File: src/rtl/ti_packet_parser.sv
// ti_packet_parser: splits routing/size/header/payload flits, holds a supported header
// for the consumer and passes the payload straight through; bad packets are drained.
module ti_packet_parser #(
    parameter int FLIT_SIZE   = 32,
    parameter int HEADER_SIZE = 13
) (
    input  logic                             clk_i,
    input  logic                             rst_ni,
    input  logic                             rx_i,
    input  logic [FLIT_SIZE-1:0]             data_i,
    output logic                             credit_o,
    output logic                             header_valid_o,
    input  logic                             header_ack_i,
    output logic [HEADER_SIZE*FLIT_SIZE-1:0] header_o,
    output logic [FLIT_SIZE-1:0]             service_o,
    output logic [FLIT_SIZE-1:0]             payload_size_o,
    output logic                             payload_valid_o,
    input  logic                             payload_ready_i,
    output logic [FLIT_SIZE-1:0]             payload_o,
    output logic                             payload_last_o,
    output logic                             drop_o,
    output logic                             error_o
);
    localparam logic [2:0] S_IDLE    = 3'd0;
    localparam logic [2:0] S_SIZE    = 3'd1;
    localparam logic [2:0] S_HEADER  = 3'd2;
    localparam logic [2:0] S_HOLD    = 3'd3;
    localparam logic [2:0] S_PAYLOAD = 3'd4;
    localparam logic [2:0] S_DRAIN   = 3'd5;
    localparam int IW = (HEADER_SIZE > 1) ? $clog2(HEADER_SIZE) : 1;
    localparam logic [FLIT_SIZE-1:0] HS = FLIT_SIZE'(HEADER_SIZE);
    localparam logic [10*32-1:0] SVC = {32'h00, 32'h01, 32'h10, 32'h23, 32'h26,
                                        32'h31, 32'h34, 32'h40, 32'h70, 32'h71};

    logic [2:0]                         r_state;
    logic [FLIT_SIZE-1:0]               r_size;
    logic [FLIT_SIZE-1:0]               r_cnt;
    logic [IW-1:0]                      r_idx;
    logic [HEADER_SIZE*FLIT_SIZE-1:0]   r_hbuf;
    logic [HEADER_SIZE*FLIT_SIZE-1:0]   r_header;
    logic [FLIT_SIZE-1:0]               r_service;
    logic [FLIT_SIZE-1:0]               r_payload_size;
    logic                               r_drop;
    logic                               r_error;

    logic                               w_xfer;
    logic                               w_last_word;
    logic                               w_supported;
    logic [HEADER_SIZE*FLIT_SIZE-1:0]   w_hdr_next;
    logic [FLIT_SIZE-1:0]               w_service;
    logic [FLIT_SIZE-1:0]               w_rem;

    assign credit_o        = (r_state == S_HOLD) ? 1'b0 : (r_state == S_PAYLOAD) ? payload_ready_i : 1'b1;
    assign w_xfer          = rx_i & credit_o;
    assign w_last_word     = (r_idx == IW'(HEADER_SIZE - 1));
    assign w_rem           = r_size - HS;
    assign header_valid_o  = (r_state == S_HOLD);
    assign header_o        = r_header;
    assign service_o       = r_service;
    assign payload_size_o  = r_payload_size;
    assign payload_valid_o = (r_state == S_PAYLOAD) & rx_i;
    assign payload_o       = data_i;
    assign payload_last_o  = (r_state == S_PAYLOAD) && (r_cnt == FLIT_SIZE'(1));
    assign drop_o          = r_drop;
    assign error_o         = r_error;

    // Header words collect in a staging buffer so header_o only changes on entry to HOLD.
    always_comb begin
        w_hdr_next = r_hbuf;
        w_hdr_next[r_idx*FLIT_SIZE +: FLIT_SIZE] = data_i;
        w_service = w_hdr_next[FLIT_SIZE-1:0];
        w_supported = 1'b0;
        for (int k = 0; k < 10; k++)
            w_supported = w_supported | (w_service == FLIT_SIZE'(SVC[k*32 +: 32]));
    end

    always_ff @(posedge clk_i or negedge rst_ni) begin
        if (!rst_ni) begin
            r_state        <= S_IDLE;
            r_size         <= '0;
            r_cnt          <= '0;
            r_idx          <= '0;
            r_hbuf         <= '0;
            r_header       <= '0;
            r_service      <= '0;
            r_payload_size <= '0;
            r_drop         <= 1'b0;
            r_error        <= 1'b0;
        end else begin
            r_drop  <= 1'b0;
            r_error <= 1'b0;
            case (r_state)
                S_IDLE: if (w_xfer) r_state <= S_SIZE;
                S_SIZE: if (w_xfer) begin
                    if (data_i < HS) begin
                        r_error <= 1'b1;
                        r_cnt   <= data_i;
                        r_state <= (data_i == '0) ? S_IDLE : S_DRAIN;
                    end else begin
                        r_size  <= data_i;
                        r_idx   <= '0;
                        r_state <= S_HEADER;
                    end
                end
                S_HEADER: if (w_xfer) begin
                    r_hbuf <= w_hdr_next;
                    r_idx  <= r_idx + 1'b1;
                    if (w_last_word) begin
                        if (w_supported) begin
                            r_header       <= w_hdr_next;
                            r_service      <= w_service;
                            r_payload_size <= w_rem;
                            r_state        <= S_HOLD;
                        end else begin
                            r_drop  <= 1'b1;
                            r_cnt   <= w_rem;
                            r_state <= (w_rem == '0) ? S_IDLE : S_DRAIN;
                        end
                    end
                end
                S_HOLD: if (header_ack_i) begin
                    r_cnt   <= r_payload_size;
                    r_state <= (r_payload_size == '0) ? S_IDLE : S_PAYLOAD;
                end
                S_PAYLOAD, S_DRAIN: if (w_xfer) begin
                    r_cnt <= r_cnt - 1'b1;
                    if (r_cnt == FLIT_SIZE'(1)) r_state <= S_IDLE;
                end
                default: r_state <= S_IDLE;
            endcase
        end
    end
endmodule

File: config.mk
export PLATFORM = asap7
export DESIGN_NAME = ti_packet_parser
export DESIGN_NICKNAME = d
export VERILOG_FILES = /design/src/rtl/ti_packet_parser.sv
export SDC_FILE = /design/constraint.sdc
export NUM_CORES = 2
export LEC_CHECK = 0
export ABC_CLOCK_PERIOD_IN_PS = 980
export BUFFER_PORTS_ARGS = -buffer_cell BUFx2_ASAP7_75t_R
export CELL_PAD_IN_SITES_DETAIL_PLACEMENT = 2
export CELL_PAD_IN_SITES_GLOBAL_PLACEMENT = 2
export CORE_ASPECT_RATIO = 1.25
export CORE_UTILIZATION = 43
export CORNER = WC
export CTS_CLUSTER_SIZE = 16
export DETAILED_ROUTE_END_ITERATION = 10
export PLACE_DENSITY = 0.83
export SLEW_MARGIN = 30
export SYNTH_ARGS = -nofsm -noshare
export SYNTH_HDL_FRONTEND = slang
export SYNTH_SLANG_ARGS = --single-unit
File: constraint.sdc
# times in ps, capacitances in fF
create_clock -name clk_i -period 980 [get_ports clk_i]
set_input_delay 196 -clock clk_i [delete_from_list [all_inputs] [get_ports clk_i]]
set_output_delay 196 -clock clk_i [all_outputs]
set_load 2 [all_outputs]
Word-level counts from Yosys, hierarchy flattened. Index checks and enable logic that the tools add are counted. Widths: inputs -> output; s select.

Register bits after elaboration: 969.

Muxes and demuxes: 35. Shifts and indexed selects: 2. Bitwise logic cells: 12. $add $sub $neg: 4. Reductions and logical operators: 15. $lt $le $gt $ge: 1. Eq/ne operators: 26.

Operators with widths (count): $bwmux 416 (1); $shift 32x34->416 const A (1); $shiftx 32x34->416 (1); $mux 32 (7); $eq 32x6->1 const B (4); $logic_not 32->1 (4); $pmux 32 s4 (1); $eq 32x7->1 const B (3); $eq 32x1->1 const B (2); $mux 3 (12); $neg 9->34 (1); $eq 32x5->1 const B (1); $lt 32x4->1 const B (1); $sub 32x1->32 const B (1); $sub 32x4->32 const B (1); $ne 2x2->1 const B (9); $pmux 3 s5 (1); $mux 4 (3); $mux 1 (9); $or 1x1->1 (9); $pmux 4 s2 (1); $reduce_and 4->1 (2); $reduce_and 8->1 (1); $reduce_and 7->1 (1); 15 further kinds (18).

Logic depth before layout (Yosys ltp).
Word-level depth: 17. Gate-level depth with buffers: 11. Mapped depth without buffers: 7.

Least setup slack after synthesis. No wires, ideal clock.

Path kind: in2reg. Start: input port data_i[8]. End: register r_cnt[24]. Slack: 253.2 ps. Library setup time: 41.8 ps. Data required time: 938.2 ps. Arrival time: 685.0 ps. Path buffers: 3. Cell stages on the path: 10. Cell sequence: BUFx3 > OR4x1 > OR3x1 > AO222x2 > OR4x1 > OR5x1 > BUFx6f > BUFx12f > OA211x2 > OAI22x1.

Word-level cells in the longest chain between the ends: 14.

RTL lines: start: declaration (line 10) `input logic [FLIT_SIZE-1:0] data_i,`; $shiftx 32x34->416 (line 70) `w_hdr_next[r_idx*FLIT_SIZE +: FLIT_SIZE] = data_i;`; $bwmux 416 (line 70); $eq 32x7->1 (line 74) `w_supported = w_supported | (w_service == FLIT_SIZE'(SVC[k*32 +: 32]));`; $or 1x1->1 (9 in a row) (line 74); $ne 2x2->1 (no line); $reduce_and 8->1 (no line) *; end signal: assignment (line 97) `r_cnt <= data_i;`; end signal: assignment (line 116) `r_cnt <= w_rem;`; end signal: assignment (line 122) `r_cnt <= r_payload_size;`; end: declaration (line 37) `logic [FLIT_SIZE-1:0] r_cnt;`.

Mark *: on every way between the ends. The rest lies on a longest branch, timed or not. A chain may end at the register's enable or synchronous reset.

Final worst setup path.
Start: register r_idx[1]. End: register r_header[111], in the netlist header_o[111].

Word-level cells in the longest chain between the ends: 14.

RTL lines: start: declaration (line 38) `logic [IW-1:0] r_idx;`; start signal: assignment (line 107) `r_idx <= r_idx + 1'b1;`; $neg 9->34 (line 70); $shiftx 32x34->416 or $shift 32x34->416 (tied branches) (line 70); $bwmux 416 (line 70); $eq 32x7->1 (line 74); $or 1x1->1 (9 in a row) (line 74); $reduce_and 4->1 (no line); end signal: assignment (line 110) `r_header <= w_hdr_next;`; end: declaration (line 40) `logic [HEADER_SIZE*FLIT_SIZE-1:0] r_header;`.

Parallel ways exist; a longest one is shown, timed or not.

==> results.ini <==
[yosys]
syn_inst=4815
synthFlopType=DFFASRHQNx1
synth.distinct_cells=41
synth_seq_cells=905
avgSynthCellArea_um2=0.141
yosys_warnings=1
synthArstFlopShare=1.00
syn-cell-area_um2=677
yosysSeqAreaShare=0.507

[clock_network]
cts_hold_buf=0
clock_tree.buffer_depth=3
post-cts-setup-buffers=0
cts_resized=0
cts_num_sinks=905
root_buffer=BUFx16f
htree_levels=3
cts_tree=built
path_clk_slew_ps=19
cts_made_buffers=66
clock_latency_ps=130

[timing]
setup_viol=0
fin_skew_ps=15.1
finalSetupTns_ps=0
fin_crit_ps=819
worstMarginPinSlew_ps=248
setup_slack_ps=161
rsz0062_at_grt=false
hold_viol=0
maxClockFrequency_ghz=1.22
max_slew_margin=0.224
min_period_over_period=0.836
slew_violations=0

[global_routing]
grt_usage=0.145
grt_pass1_vias=46300
grt_pass1_wl_mm=30.7
grt_max_degree=91
overflow=0

[power_and_ir_drop]
peakVddDrop_mv=1.63
p_leak_nw=8900
p_per_area_nw_per_um2=3810
power_mw=3.00

[finish]
antennaDiodeCount=0
final_cell_count_no_fill=6450
final_common_cell=AO21x1
drive_above_1_share=0.225
mostFrequentLayoutCells=1190 x AO21x1, 905 x DFFASRHQNx1, 905 x TIEHIx1
fin_area_um2=786
area_growth_syn_to_layout_pct=16.1
nets=6074

[routing]
first_iter_violations=1276
wl_per_cell_um=3.36
vias=51800
wirelength_mm=21.7
antenna_left=0
firstDrtPassIters=4
via_per_inst=8.02
drc=0

[worst_setup_path]
worstPathRequired_ps=1069
setup.worst_path.class=flip-flop to flip-flop
endpoint_kind=flip-flop
crit_fanout=49
cp.arrival_ps=908
crit_start=r_idx[1]
r2r-start=r_idx[1]
startpoint_type=flip-flop

[die]
num_rows=163
die_area_um2=1740
core_um2=1560
io_pins=555
die_y_um=46.3
die_x_um=37.5
initial_core_util=0.434

[place]
numPortBuffers=554
place.gp.congestion=0.588
dp_cells=6343
place_ws_ps=142
dp_hpwl_mm=14.8
place_area_um2=747

[hold_path]
holdCritPathClass=input pin to async pin

[run]
drv_cap=0

[status]
status=finished, final reports clean

==> cell type report <==
| type | instances | area, um^2 |
|---|---|---|
| fill | 10300 | 773 |
| sequential | 905 | 343 |
| timing repair buffer | 746 | 65.5 |
| clock buffer | 70 | 29.3 |
| tap | 408 | 11.9 |
| inverter | 511 | 22.4 |
| tie | 905 | 39.6 |
| clock inverter | 3 | 0.379 |
| multi-input combinational | 2902 | 273 |
==> worst paths after layout <==
check                                endpoint  slack [ps]  cells past startpoint
min in group clk_i              header_o[255]          85                      1
worst max register to register  header_o[111]         161                     11
worst min-delay path               r_size[11]          69                      1
max in group asynchronous       header_o[352]         617                      5
worst max-delay path            header_o[111]         161                     11
worst min register to register  header_o[255]          85                      1
==> per-stage QoR <==
step	util	hold slack (ps)
2_1_floorplan	-	79.6
3_3_place_gp	0.478	85.1
3_5_place_dp	0.479	83.7
4_1_cts	0.498	64.9
5_1_grt	0.504	57.6
6_report	0.504	69.0
==> synth_stat cells, types with 30 or more instances <==
master | number | area [um^2]
AO21x1 | 1190 | 104
DFFASRHQNx1 | 905 | 343
NOR2x1 | 825 | 72.2
INVx1 | 511 | 22.4
BUFx2 | 443 | 32.3
OA21x2 | 404 | 41.2
AND3x1 | 66 | 5.77
AND4x1 | 50 | 5.10
AND2x2 | 48 | 4.20
BUFx3 | 40 | 3.50
AOI22x1 | 37 | 5.39
XNOR2x2 | 30 | 4.81
==> state kept, by name, indices dropped and copies added (netlist names) <==
signal	count
payload_size_o	32
r_hbuf	384
r_idx	4
r_cnt	32
r_state	3
r_size	32
drop_o	1
header_o	416
error_o	1
==> cells by family after synthesis <==
group                      share of synthesized area
adders and majority gates                   0.000194
buffers and inverters                         0.0887
xor gates and xnor gates                     0.00806
DFF                                            0.507
other                                      0.0000646
AOI/OAI and AO/OA                              0.251
and+or+nand+nor                                0.145
==> where the power goes <==
| part | leakage, nW | internal [mW] | switching [mW] |
|---|---|---|---|
| clock network | 668 | 0.536 | 0.311 |
| registers | 2170 | 0.905 | 0.150 |
| logic | 6060 | 0.515 | 0.570 |
==> layer usage <==
metal  wire, um  vias up  global-route usage
M1            -    17200                   -
M2         7840    30400               0.353
M3        10600     3696               0.297
M4         2750      406              0.0384
M5          444        4              0.0227
M6            6        0                   0
M7            0        -                   0
==> critical path, stage by stage (launching register included) <==
cell         delay (ps)
DFFASRHQNx1          89
AND4x1              133
BUFx2                84
NOR2x1               40
OR4x1                65
AOI22x1              35
AND4x2               69
BUFx6f               44
BUFx6f               45
BUFx6f               66
AO21x1               49
OA21x2               32
(Power assumes the default switching activity.)
